## config.mk

```make
export PLATFORM = ihp-sg13g2
export DESIGN_NAME = fifo_status
export DESIGN_NICKNAME = d
export VERILOG_FILES = /design/src/rtl/fifo_pkg.sv /design/src/rtl/fifo_mem.sv /design/src/rtl/fifo_status.sv
export SDC_FILE = /design/constraint.sdc
export NUM_CORES = 1
export LEC_CHECK = 0
export BUFFER_PORTS_ARGS = -buffer_cell sg13g2_buf_2
export CAP_MARGIN = 20
export CORE_UTILIZATION = 40
export CTS_CLUSTER_SIZE = 5
export DETAILED_ROUTE_END_ITERATION = 7
export HOLD_SLACK_MARGIN = 0.15
export PLACE_DENSITY = 0.55
export SYNTH_ARGS = -nofsm -noshare
export SYNTH_HDL_FRONTEND = slang
export SYNTH_SLANG_ARGS = --single-unit
```

## constraint.sdc

```tcl
create_clock -name clk -period 2 [get_ports clk]
set_input_delay 0.1 -clock clk [delete_from_list [all_inputs] [get_ports clk]]
set_output_delay 0.1 -clock clk [all_outputs]
set_load 0.02 [all_outputs]
```

## src/rtl/fifo_pkg.sv

```systemverilog
// Shared sizing defaults and reset threshold values for the status FIFO.
package fifo_pkg;
  localparam int DATA_W_DEF = 4;
  localparam int ADDR_W_DEF = 3;
  localparam int FIFO_DEPTH = 2 ** ADDR_W_DEF;
  localparam int AE_RST_DEF = 1;

  function automatic int depth_of(input int addr_w);
    return 2 ** addr_w;
  endfunction
endpackage

```

## src/rtl/fifo_mem.sv

```systemverilog
// Register-array storage: one write port, one registered read port; the
// array itself is never reset, only the read register is.
module fifo_mem
  import fifo_pkg::*;
#(
  parameter int DATA_W = DATA_W_DEF,
  parameter int ADDR_W = ADDR_W_DEF
) (
  input  logic              clk,
  input  logic              reset,
  input  logic              clear,
  input  logic              we,
  input  logic [ADDR_W-1:0] waddr,
  input  logic [DATA_W-1:0] wdata,
  input  logic              re,
  input  logic [ADDR_W-1:0] raddr,
  output logic [DATA_W-1:0] rdata
);
  logic [DATA_W-1:0] mem [depth_of(ADDR_W)];

  always_ff @(posedge clk) begin
    if (we) mem[waddr] <= wdata;
  end

  always_ff @(posedge clk or negedge reset) begin
    if (!reset)      rdata <= '0;
    else if (clear)  rdata <= '0;
    else if (re)     rdata <= mem[raddr];
  end
endmodule

```

## src/rtl/fifo_status.sv

```systemverilog
// Synchronous FIFO with occupancy count, programmable almost-full/empty
// thresholds and sticky overflow/underflow flags for the flow-control FSM.
module fifo_status
  import fifo_pkg::*;
#(
  parameter int DATA_W = DATA_W_DEF,
  parameter int ADDR_W = ADDR_W_DEF
) (
  input  logic              clk,
  input  logic              reset,
  input  logic              init,
  input  logic [ADDR_W:0]   umbral_af,
  input  logic [ADDR_W:0]   umbral_ae,
  input  logic              push,
  input  logic [DATA_W-1:0] data_in,
  input  logic              pop,
  output logic [DATA_W-1:0] data_out,
  output logic              valid_out,
  output logic              empty_Fifo,
  output logic              no_empty_Fifo,
  output logic              almost_full,
  output logic              almost_empty,
  output logic              Fifo_overflow,
  output logic              Fifo_underflow,
  output logic [ADDR_W:0]   count
);
  localparam int CNT_W = ADDR_W + 1;
  localparam logic [ADDR_W:0] DEPTH  = CNT_W'(depth_of(ADDR_W));
  localparam logic [ADDR_W:0] AF_RST = CNT_W'(depth_of(ADDR_W) - 1);
  localparam logic [ADDR_W:0] AE_RST = CNT_W'(AE_RST_DEF);

  logic [ADDR_W-1:0] wr_ptr, rd_ptr;
  logic [ADDR_W:0]   af_q, ae_q;
  logic              full, empty, push_ok, pop_ok;

  assign full  = (count == DEPTH);
  assign empty = (count == '0);
  // A pop frees the slot a same-cycle push needs, so full+push+pop is legal.
  assign pop_ok  = pop && !empty && !init;
  assign push_ok = push && (!full || pop_ok) && !init;

  always_ff @(posedge clk or negedge reset) begin
    if (!reset) begin
      wr_ptr         <= '0;
      rd_ptr         <= '0;
      count          <= '0;
      af_q           <= AF_RST;
      ae_q           <= AE_RST;
      valid_out      <= 1'b0;
      Fifo_overflow  <= 1'b0;
      Fifo_underflow <= 1'b0;
    end else if (init) begin
      wr_ptr         <= '0;
      rd_ptr         <= '0;
      count          <= '0;
      af_q           <= umbral_af;
      ae_q           <= umbral_ae;
      valid_out      <= 1'b0;
      Fifo_overflow  <= 1'b0;
      Fifo_underflow <= 1'b0;
    end else begin
      valid_out <= pop_ok;
      if (push_ok) wr_ptr <= wr_ptr + 1'b1;
      if (pop_ok)  rd_ptr <= rd_ptr + 1'b1;
      case ({push_ok, pop_ok})
        2'b10:   count <= count + 1'b1;
        2'b01:   count <= count - 1'b1;
        default: count <= count;
      endcase
      if (push && !pop && full) Fifo_overflow  <= 1'b1;
      if (pop && empty)         Fifo_underflow <= 1'b1;
    end
  end

  assign empty_Fifo    = empty;
  assign no_empty_Fifo = !empty;
  assign almost_full   = (count >= af_q);
  assign almost_empty  = (count <= ae_q);

  fifo_mem #(.DATA_W(DATA_W), .ADDR_W(ADDR_W)) u_mem (
    .clk   (clk),
    .reset (reset),
    .clear (init),
    .we    (push_ok),
    .waddr (wr_ptr),
    .wdata (data_in),
    .re    (pop_ok),
    .raddr (rd_ptr),
    .rdata (data_out)
  );
endmodule
```

==> results.py, run 1 <==
metrics = {
    "status": {
        "outcome": "finished with violations",
        "violations": "fanout limit",
    },
    "placed_design": {
        "gp_congestion": 0.461,
        "placed_area_um2": 5500,
        "placed_cells": 300,
        "dpl.hpwl_mm": 6.17,
        "io_buffers": 31,
    },
    "final_layout": {
        "num_antenna_cells": 0,
        "drive_gt1_frac": 0.162,
        "layout_commonest_cell": "dfrbpq_1",
        "final_cell_area_um2": 6370,
        "n_fill_cell": 680,
        "multiInputGateArea_um2": 1990,
        "fin_nets": 363,
        "syn_to_final_growth_pct": 26.9,
        "fin_cells": 351,
        "final_cell_mix": "dfrbpq_1 (57), mux2_1 (33), buf_2 (32), tiehi (32), dlygate4sd3_1 (27)",
        "seqCellArea_um2": 2790,
    },
    "clocking": {
        "clock_sinks": 57,
        "cts_tree": "done",
        "ctsRootBufferMaster": "buf_4",
        "cts_buffer_depth": 2,
        "postCtsSetupBuffers": 0,
        "clk_pin_slew_ns": 0.03,
        "insertion_delay_ns": 0.33,
        "cts_buffers": 17,
        "h-tree-depth": 4,
    },
    "setup_path": {
        "worstSetupEndpointType": "flip-flop",
        "crit_chain": "or3_1 -> o21ai_1 -> buf_1 -> nor4_2 -> nand2_1 -> mux2_1",
        "crit_buf_inv": 1,
        "crit_fanout": 7,
        "crit_slowest_cell": "o21ai_1",
        "cp.arrival_ns": 1.66,
        "cpPeakStageDelay_ns": 0.34,
        "required_ns": 2.21,
        "critPathTopFamily": "simple AND/OR/NAND/NOR gates",
        "crit_type": "flip-flop to flip-flop",
        "start_kind": "flip-flop",
    },
    "floorplan": {
        "coreArea_um2": 12200,
        "die_x_um": 147,
        "top_level_ports": 32,
        "floorplan.die_area_um2": 21600,
        "tap_cells": 0,
        "rows": 29,
        "start_util": 0.411,
        "chipHeight_um": 147,
    },
    "sta": {
        "slew_headroom": 0.826,
        "fin_crit_sh": 0.723,
        "setup_viol": 0,
        "worst_slew_pin_slew_ns": 0.437,
        "skew_ns": 0.00179,
        "hold_viol_final": 0,
        "rsz0062_at_grt": "false",
        "fmax_ghz": 0.691,
        "timing.setup.tns_ns": 0,
        "fanout_violations": 1,
        "whs_ns": 0.285,
        "min_period_ns": 1.45,
        "slew_violations": 0,
    },
    "route": {
        "wl_mm": 8.34,
        "drc": 0,
        "drt_iter0_drc": 84,
        "viasPerCell": 5.68,
        "ant_nets": 0,
        "wl_per_cell_um": 23.8,
        "detail_route.first_pass.iterations": 4,
        "vias": 1993,
    },
    "synthesis": {
        "netlist_area_um2": 5020,
        "yosysWarnings": 1,
        "seq_area_frac_synth": 0.556,
        "netlist_instances": 234,
        "synth_seq_cells": 57,
        "synth.avg_cell_area_um2": 21.5,
        "synth_cell_type_count": 30,
    },
    "pwr": {
        "power_density_nw_per_um2": 535,
        "ir_worst_vdd_v": 0.00328,
        "p_leak_nw": 404,
    },
    "global_route": {
        "grt_pass1_vias": 2144,
        "grt_overflow": 0,
        "grt.total_usage": 0.0583,
        "grt_max_degree": 17,
        "antenna_found_initial": 0,
        "grt_first_pass_wirelength_mm": 13.8,
    },
    "run": {
        "drv_cap": 0,
    },
    "hold_path": {
        "hold_path.class": "flip-flop to flip-flop",
    },
}
## metal layers
layer / vias up / GRT usage / wire, um
Metal2: 889 / 0.142 / 4310
Metal1: 1076 / - / -
Metal5: - / 0 / 0
Metal3: 28 / 0.0965 / 3940
Metal4: 0 / 0 / 86
## tightest hold or removal path, stage by stage (launching register included)
cell and delay (ns):
dfrbpq_1 0.17, inv_1 0.03, a21oi_1 0.05
## Yosys cell counts
master | count | area share
dfrbpq_1 | 57 | 0.56
mux2_1 | 33 | 0.12
nor2_1 | 24 | 0.035
o21ai_1 | 18 | 0.033
a21oi_1 | 12 | 0.022
inv_1 | 11 | 0.012
nand2b_1 | 10 | 0.018
nand2_1 | 9 | 0.013
mux4_1 | 8 | 0.061
xnor2_1 | 7 | 0.020
buf_1 | 5 | 0.0072
nand3_1 | 5 | 0.0090
buf_4 | 4 | 0.012
nor3_1 | 4 | 0.0072
nor4_2 | 4 | 0.017
a221oi_1 | 3 | 0.0087
buf_2 | 3 | 0.0054
a21o_1 | 2 | 0.0051
and2_1 | 2 | 0.0036
buf_8 | 2 | 0.0094
xor2_1 | 2 | 0.0058
a22oi_1 | 1 | 0.0022
and3_1 | 1 | 0.0025
nand4_1 | 1 | 0.0022
nor2b_1 | 1 | 0.0018
nor3_2 | 1 | 0.0033
or2_2 | 1 | 0.0022
or3_1 | 1 | 0.0025
or4_2 | 1 | 0.0033
tiehi | 1 | 0.0014
## state kept, by name (all words and copies together), names as in the netlist
name	count
count	4
Fifo_underflow	1
u_mem.rdata	4
u_mem.mem	32
wr_ptr	3
ae_q	4
af_q	4
rd_ptr	3
Fifo_overflow	1
valid_out	1
## cell type report
cell class,count,area share
clock buffers,17,0.0615
flip-flops and latches,57,0.438
clock inverters,7,0.00598
multi-input cells,151,0.313
inverters,11,0.00940
repair buffers,76,0.135
tie cells,32,0.0365
## cell families after synthesis
family | after synthesis | share of synthesized area
simple gates | 65 | 0.121
flops | 57 | 0.556
mux | 41 | 0.180
compound gates | 36 | 0.0701
buf+inv | 25 | 0.0455
xor+xnor | 9 | 0.0260
other cells | 1 | 0.00145
## report_power, final
group / total [mW] / internal, mW / switching (mW)
registers: 1.87 / 1.79 / 0.0846
logic: 0.592 / 0.337 / 0.255
clock network: 0.945 / 0.611 / 0.333
total: 3.41 / 2.73 / 0.673
## metrics by stage
| step | util | total power [mW] | setup slack [ns] |
|---|---|---|---|
| floorplan | - | 2.30 | 0.802 |
| global placement | 0.450 | 2.44 | 0.616 |
| detailed placement | 0.450 | 2.44 | 0.572 |
| CTS | 0.522 | 3.44 | 0.565 |
| global route | 0.522 | 3.56 | 0.458 |
| finish | 0.522 | 3.41 | 0.553 |
## timing repair
item	4_1_cts	5_1_grt
endpoints found under the hold margin	54	0
gates resized for setup	0	0
hold buffers	27	0
## worst paths after layout
path | start | end | slack (ns) | depth (start not counted)
max | count[0]$_DFFE_PN0P_ | u_mem.mem[0][3]$_DFFE_PP_ | 0.55 | 6
min | Fifo_overflow$_DFFE_PN0P_ | Fifo_overflow$_DFFE_PN0P_ | 0.29 | 2
max reg2reg | count[0]$_DFFE_PN0P_ | u_mem.mem[0][3]$_DFFE_PP_ | 0.55 | 6
min reg2reg | Fifo_overflow$_DFFE_PN0P_ | Fifo_overflow$_DFFE_PN0P_ | 0.29 | 2
max in group asynchronous | reset | wr_ptr[0]$_DFFE_PN0P_ | 1.16 | 4
min in group asynchronous | reset | ae_q[3]$_DFFE_PN0P_ | 0.36 | 2
No activity file was read; power rests on OpenSTA's default activity.
==> run 2, diff against run 1 <==
--- a/config.mk
+++ b/config.mk
@@ -11,7 +11,7 @@
 export CTS_CLUSTER_SIZE = 5
 export DETAILED_ROUTE_END_ITERATION = 7
 export HOLD_SLACK_MARGIN = 0.15
-export PLACE_DENSITY = 0.55
+export PLACE_DENSITY = 0.58
 export SYNTH_ARGS = -nofsm -noshare
 export SYNTH_HDL_FRONTEND = slang
 export SYNTH_SLANG_ARGS = --single-unit
==> constraint.sdc (replaced) <==
create_clock -name clk -period 1.3 [get_ports clk]
set_input_delay 0.065 -clock clk [delete_from_list [all_inputs] [get_ports clk]]
set_output_delay 0.065 -clock clk [all_outputs]
set_load 0.02 [all_outputs]
==> run 2 against run 1 <==
Against the previous run: the flow still finishes with violations (fanout limit); flip-flop and latch count is the same; non-clock buffer count increased by 2; wire length rose by 0.19%; global-route usage down 0.097 points; die area stayed put; clock power grew 54%; largest cell class unchanged; highest routed layer is now Metal5.
==> results.py, run 2 (synthesis results as in run 1) <==
metrics = {
    "placed_design": {
        "gp_congestion": 0.452,
        "io_buffers": 31,
        "dpl.hpwl_mm": 6.11,
        "placed_cells": 308,
        "pre_cts_slack_ns": 0.133,
    },
    "sta": {
        "worst_slew_pin_slew_ns": 0.291,
        "setup_viol": 0,
        "rsz0062_at_grt": "false",
        "fanout_violations": 1,
        "skew_ns": 0.00532,
        "fmax_ghz": 0.819,
        "setup_slack_ns": 0.0788,
        "hold_viol_final": 0,
        "slew_headroom": 0.884,
        "slew_violations": 0,
        "timing.setup.tns_ns": 0,
        "fin_crit_sh": 0.939,
        "whs_ns": 0.244,
        "min_period_ns": 1.22,
    },
    "setup_path": {
        "crit_slowest_cell": "dfrbpq_2",
        "crit_type": "flip-flop to output pin",
        "worstSetupEndpointType": "output pin",
        "crit_fanout": 8,
        "critPathTopFamily": "compound AO/OA/AOI/OAI gates",
        "crit_path_frequent_cell": "o21ai_1",
        "cp.arrival_ns": 1.16,
        "required_ns": 1.24,
        "reg2reg_from": "count[0]$_DFFE_PN0P_",
        "crit_buf_inv": 2,
        "start_kind": "flip-flop",
        "crit_start": "count[1]$_DFFE_PN0P_",
        "crit_chain": "buf_8 -> nand2_1 -> a21oi_1 -> a21o_1 -> o21ai_1 -> o21ai_1 -> buf_2",
        "cpPeakStageDelay_ns": 0.21,
    },
    "pwr": {
        "ir_worst_vdd_v": 0.0118,
        "p_leak_nw": 401,
        "power_density_nw_per_um2": 829,
    },
    "clocking": {
        "h-tree-depth": 4,
        "cts_tree": "done",
        "cts_buffers": 17,
        "clock_sinks": 57,
        "ctsRootBufferMaster": "buf_4",
        "insertion_delay_ns": 0.33,
        "cts_buffer_depth": 2,
        "clk_pin_slew_ns": 0.03,
    },
    "route": {
        "vias": 1942,
        "ant_nets": 0,
        "detail_route.first_pass.iterations": 4,
        "wl_mm": 8.35,
        "drc": 0,
        "viasPerCell": 5.50,
        "drt_iter0_drc": 101,
        "wl_per_cell_um": 23.7,
    },
    "final_layout": {
        "largest_reg_flops": 32,
        "drive_gt1_frac": 0.190,
        "fin_nets": 365,
        "final_cell_mix": "dfrbpq_1 (54), buf_2 (35), mux2_1 (33)",
        "syn_to_final_growth_pct": 27.2,
        "fin_cells": 353,
        "top_register": "u_mem.mem",
        "num_antenna_cells": 0,
        "layout_commonest_cell": "dfrbpq_1",
    },
    "hold_path": {
        "min_from": "umbral_ae[0]",
        "hold_path.class": "primary input to flip-flop",
    },
    "status": {
        "outcome": "finished with violations",
        "violations": "fanout limit",
    },
    "run": {
        "drv_cap": 0,
    },
    "global_route": {
        "grt.total_usage": 0.0573,
        "grt_max_degree": 17,
        "grt_overflow": 0,
        "antenna_found_initial": 0,
        "grt_pass1_vias": 2087,
        "grt_first_pass_wirelength_mm": 13.4,
    },
    "floorplan": {
        "floorplan.die_area_um2": 21600,
        "top_level_ports": 32,
        "start_util": 0.411,
        "rows": 29,
        "chipHeight_um": 147,
        "tap_cells": 0,
        "coreArea_um2": 12200,
        "die_x_um": 147,
    },
}
[run 2: cell types whose count changed in the layout (fill, tap and decap cells not counted), sizes merged]
cell,delta
buf,+9
dlygate4sd3,-7
[run 2: layout make-up]
type	instances	area, um^2
clock buffer	17	392
clock inverter	7	38.1
fill	696	5820
inverter	11	59.9
multi-input combinational	151	1990
sequential	57	2800
tie	32	232
timing repair buffer	78	875
[run 2: worst paths after layout]
| path | to | slack (ns) | cells past startpoint |
|---|---|---|---|
| max in group asynchronous | u_mem.rdata[0]$_DFFE_PN0P_ | 0.67 | 3 |
| min reg2reg | Fifo_underflow$_DFFE_PN0P_ | 0.29 | 2 |
| max | almost_full | 0.08 | 7 |
| min | ae_q[0]$_DFFE_PN1P_ | 0.24 | 3 |
| min in group asynchronous | ae_q[2]$_DFFE_PN0P_ | 0.32 | 2 |
| max reg2reg | u_mem.mem[4][3]$_DFFE_PP_ | 0.14 | 6 |
[run 2: timing repair]
action | in CTS | in global routing
endpoints found under the hold margin | 60 | 0
setup endpoints to repair | 1 | 6
resized for setup | 3 | 8
setup buffers | 0 | 1
hold buffers | 20 | 0
[run 2: layer usage]
layer	track usage	up-vias	wire length, um
Metal4	0	2	30
Metal1	-	1071	-
Metal5	0	-	2
Metal2	0.149	856	4580
Metal3	0.0876	13	3740
[run 2: power breakdown]
group | internal (mW) | total (mW) | switching [mW]
sequential | 2.75 | 2.86 | 0.110
combinational | 0.553 | 0.972 | 0.419
clock | 0.941 | 1.46 | 0.518
total | 4.25 | 5.29 | 1.05
[run 2: worst min-delay path: stages]
cell and delay (ns):
dlygate4sd3_1 0.34, buf_2 0.07, a21oi_1 0.06
[run 2: metrics by stage]
step	power (mW)	util	area, um^2
floorplan	3.53	-	5250
global route	5.50	0.523	6390
finish	5.29	0.523	6390
CTS	5.30	0.519	6340
detailed placement	3.78	0.456	5570
global placement	3.77	0.456	5570
==> run 3, diff against run 2 <==
--- a/config.mk
+++ b/config.mk
@@ -7,11 +7,12 @@
 export LEC_CHECK = 0
 export BUFFER_PORTS_ARGS = -buffer_cell sg13g2_buf_2
 export CAP_MARGIN = 20
+export CORE_ASPECT_RATIO = 0.75
 export CORE_UTILIZATION = 40
 export CTS_CLUSTER_SIZE = 5
 export DETAILED_ROUTE_END_ITERATION = 7
 export HOLD_SLACK_MARGIN = 0.15
-export PLACE_DENSITY = 0.58
+export PLACE_DENSITY = 0.55
 export SYNTH_ARGS = -nofsm -noshare
 export SYNTH_HDL_FRONTEND = slang
 export SYNTH_SLANG_ARGS = --single-unit
==> constraint.sdc (replaced) <==
create_clock -name clk -period 1.2 [get_ports clk]
set_input_delay 0.06 -clock clk [delete_from_list [all_inputs] [get_ports clk]]
set_output_delay 0.06 -clock clk [all_outputs]
set_load 0.02 [all_outputs]
==> run 3 against run 2 <==
Against the previous run: the run ends with fanout limit, setup timing unresolved; flip-flop and latch count did not move; clock-buffer cell count did not move; global-route usage rose by 0.29 points; final cell count rose by 4.5%; hold slack got worse by 0.019 ns; combinational power rose by 29%; non-clock buffer count rose by 16; die area rose by 0.38%; critical path depth did not move; first-iteration DRC count fell by 31%; sequential share of layout area fell by 1.8 points; largest cell class unchanged.
==> results.py, run 3 (synthesis results as in run 1) <==
metrics = {
    "setup_path": {
        "reg2reg_from": "count[1]$_DFFE_PN0P_",
        "required_ns": 1.14,
        "start_kind": "flip-flop",
        "worstSetupEndpointType": "output pin",
        "cp.arrival_ns": 1.18,
        "crit_start": "count[1]$_DFFE_PN0P_",
        "crit_type": "flip-flop to output pin",
        "crit_fanout": 3,
    },
    "sta": {
        "rsz0062_at_grt": "true",
        "whs_ns": 0.225,
        "min_period_ns": 1.24,
        "setup_viol": 2,
        "worst_slew_pin_slew_ns": 0.255,
        "fmax_ghz": 0.806,
        "skew_ns": 0.00468,
        "slew_violations": 0,
        "hold_viol_final": 0,
        "fanout_violations": 1,
        "setup_slack_ns": -0.0408,
        "timing.setup.tns_ns": -0.0485,
        "fin_crit_sh": 1.03,
        "slew_headroom": 0.898,
    },
    "final_layout": {
        "syn_to_final_growth_pct": 32.6,
        "final_cell_area_um2": 6660,
        "top_register": "u_mem.mem",
        "fin_nets": 381,
        "drive_gt1_frac": 0.233,
        "n_fill_cell": 643,
        "num_antenna_cells": 0,
        "multiInputGateArea_um2": 2030,
        "largest_reg_flops": 32,
        "fin_cells": 369,
        "final_cell_mix": "dfrbpq_1 (54), buf_2 (36), mux2_1 (33)",
        "seqCellArea_um2": 2800,
        "layout_commonest_cell": "dfrbpq_1",
    },
    "clocking": {
        "clock_sinks": 57,
        "cts_tree": "done",
        "ctsRootBufferMaster": "buf_4",
        "h-tree-depth": 4,
        "insertion_delay_ns": 0.33,
        "cts_buffer_depth": 2,
        "clk_pin_slew_ns": 0.03,
        "cts_buffers": 17,
    },
    "global_route": {
        "grt_overflow": 0,
        "antenna_found_initial": 0,
        "grt_max_degree": 17,
        "grt.total_usage": 0.0602,
        "grt_first_pass_wirelength_mm": 14.2,
        "grt_pass1_vias": 2150,
    },
    "placed_design": {
        "gp_congestion": 0.464,
        "dpl.hpwl_mm": 6.75,
        "placed_cells": 314,
        "io_buffers": 31,
        "placed_area_um2": 5620,
    },
    "floorplan": {
        "top_level_ports": 32,
        "rows": 25,
        "chipHeight_um": 132,
        "die_x_um": 164,
        "coreArea_um2": 12200,
        "tap_cells": 0,
        "floorplan.die_area_um2": 21700,
        "start_util": 0.413,
    },
    "hold_path": {
        "hold_path.class": "primary input to flip-flop",
        "min_from": "umbral_af[2]",
    },
    "route": {
        "ant_nets": 0,
        "vias": 2022,
        "wl_mm": 9.27,
        "drt_iter0_drc": 70,
        "wl_per_cell_um": 25.1,
        "viasPerCell": 5.48,
        "drc": 0,
        "detail_route.first_pass.iterations": 4,
    },
    "pwr": {
        "ir_worst_vdd_v": 0.0120,
        "total_power_mw": 5.94,
        "clkPwrFrac": 0.266,
        "p_leak_nw": 393,
        "power_density_nw_per_um2": 892,
        "switching_power_mw": 1.21,
        "p_int_mw": 4.73,
        "pwr-share-seq": 0.523,
        "comb_power_share": 0.210,
        "switching_share": 0.204,
    },
    "status": {
        "violations": "fanout limit, setup timing",
        "outcome": "finished with violations",
    },
    "run": {
        "drv_cap": 0,
    },
}
[run 3: metal layers]
layer / global-route usage / up-vias / wire length (um)
Metal1: - / 1110 / -
Metal2: 0.132 / 888 / 4820
Metal3: 0.110 / 22 / 4370
Metal4: 0 / 2 / 84
Metal5: 0 / - / 6
[run 3: final cells by class]
class                   instances  area share
inverters                      11     0.00899
repair buffers                 94       0.166
clock buffers                  17      0.0589
tie cells                      32      0.0349
flip-flops and latches         57       0.420
multi-input cells             151       0.305
clock inverters                 7     0.00572
[run 3: through the flow]
stage                     utilization  worst slack, ns
after floorplan                     -          0.00242
after global placement          0.463           0.0294
after detailed placement        0.463         -0.00179
after CTS                       0.530          -0.0315
after global routing            0.548           -0.104
final                           0.548          -0.0408
[run 3: what timing repair did]
action / in CTS / in global routing
gates resized for setup: 16 / 23
endpoints found under the setup margin: 12 / 42
endpoints found under the hold margin: 57 / 0
hold buffers: 16 / 0
pin swaps: 2 / 11
setup buffers: 4 / 11
[run 3: power by group through the flow]
stage / registers, mW / logic, mW / clock network [mW]
global route: 3.14 / 1.35 / 1.71
finish: 3.11 / 1.25 / 1.58
floorplan: 3.12 / 0.703 / 0
global placement: 3.12 / 1.00 / 0
detailed placement: 3.13 / 1.01 / 0
CTS: 3.11 / 1.14 / 1.62
[run 3: final timing paths]
path,to,slack (ns),cells after the start
worst min-delay path,af_q[2]$_DFFE_PN1P_,0.23,3
max in group asynchronous,u_mem.rdata[0]$_DFFE_PN0P_,0.55,3
worst max-delay path,no_empty_Fifo,-0.04,7
worst min register to register,Fifo_underflow$_DFFE_PN0P_,0.29,2
min in group asynchronous,ae_q[0]$_DFFE_PN1P_,0.33,2
worst max register to register,u_mem.mem[4][0]$_DFFE_PP_,0.01,7
[run 3: worst max-delay path: stages (launching register included)]
cell and delay [ns]:
dfrbpq_2 0.19, buf_8 0.08, buf_1 0.07, buf_1 0.07, nor4_2 0.17, buf_2 0.14, inv_1 0.04, buf_2 0.10
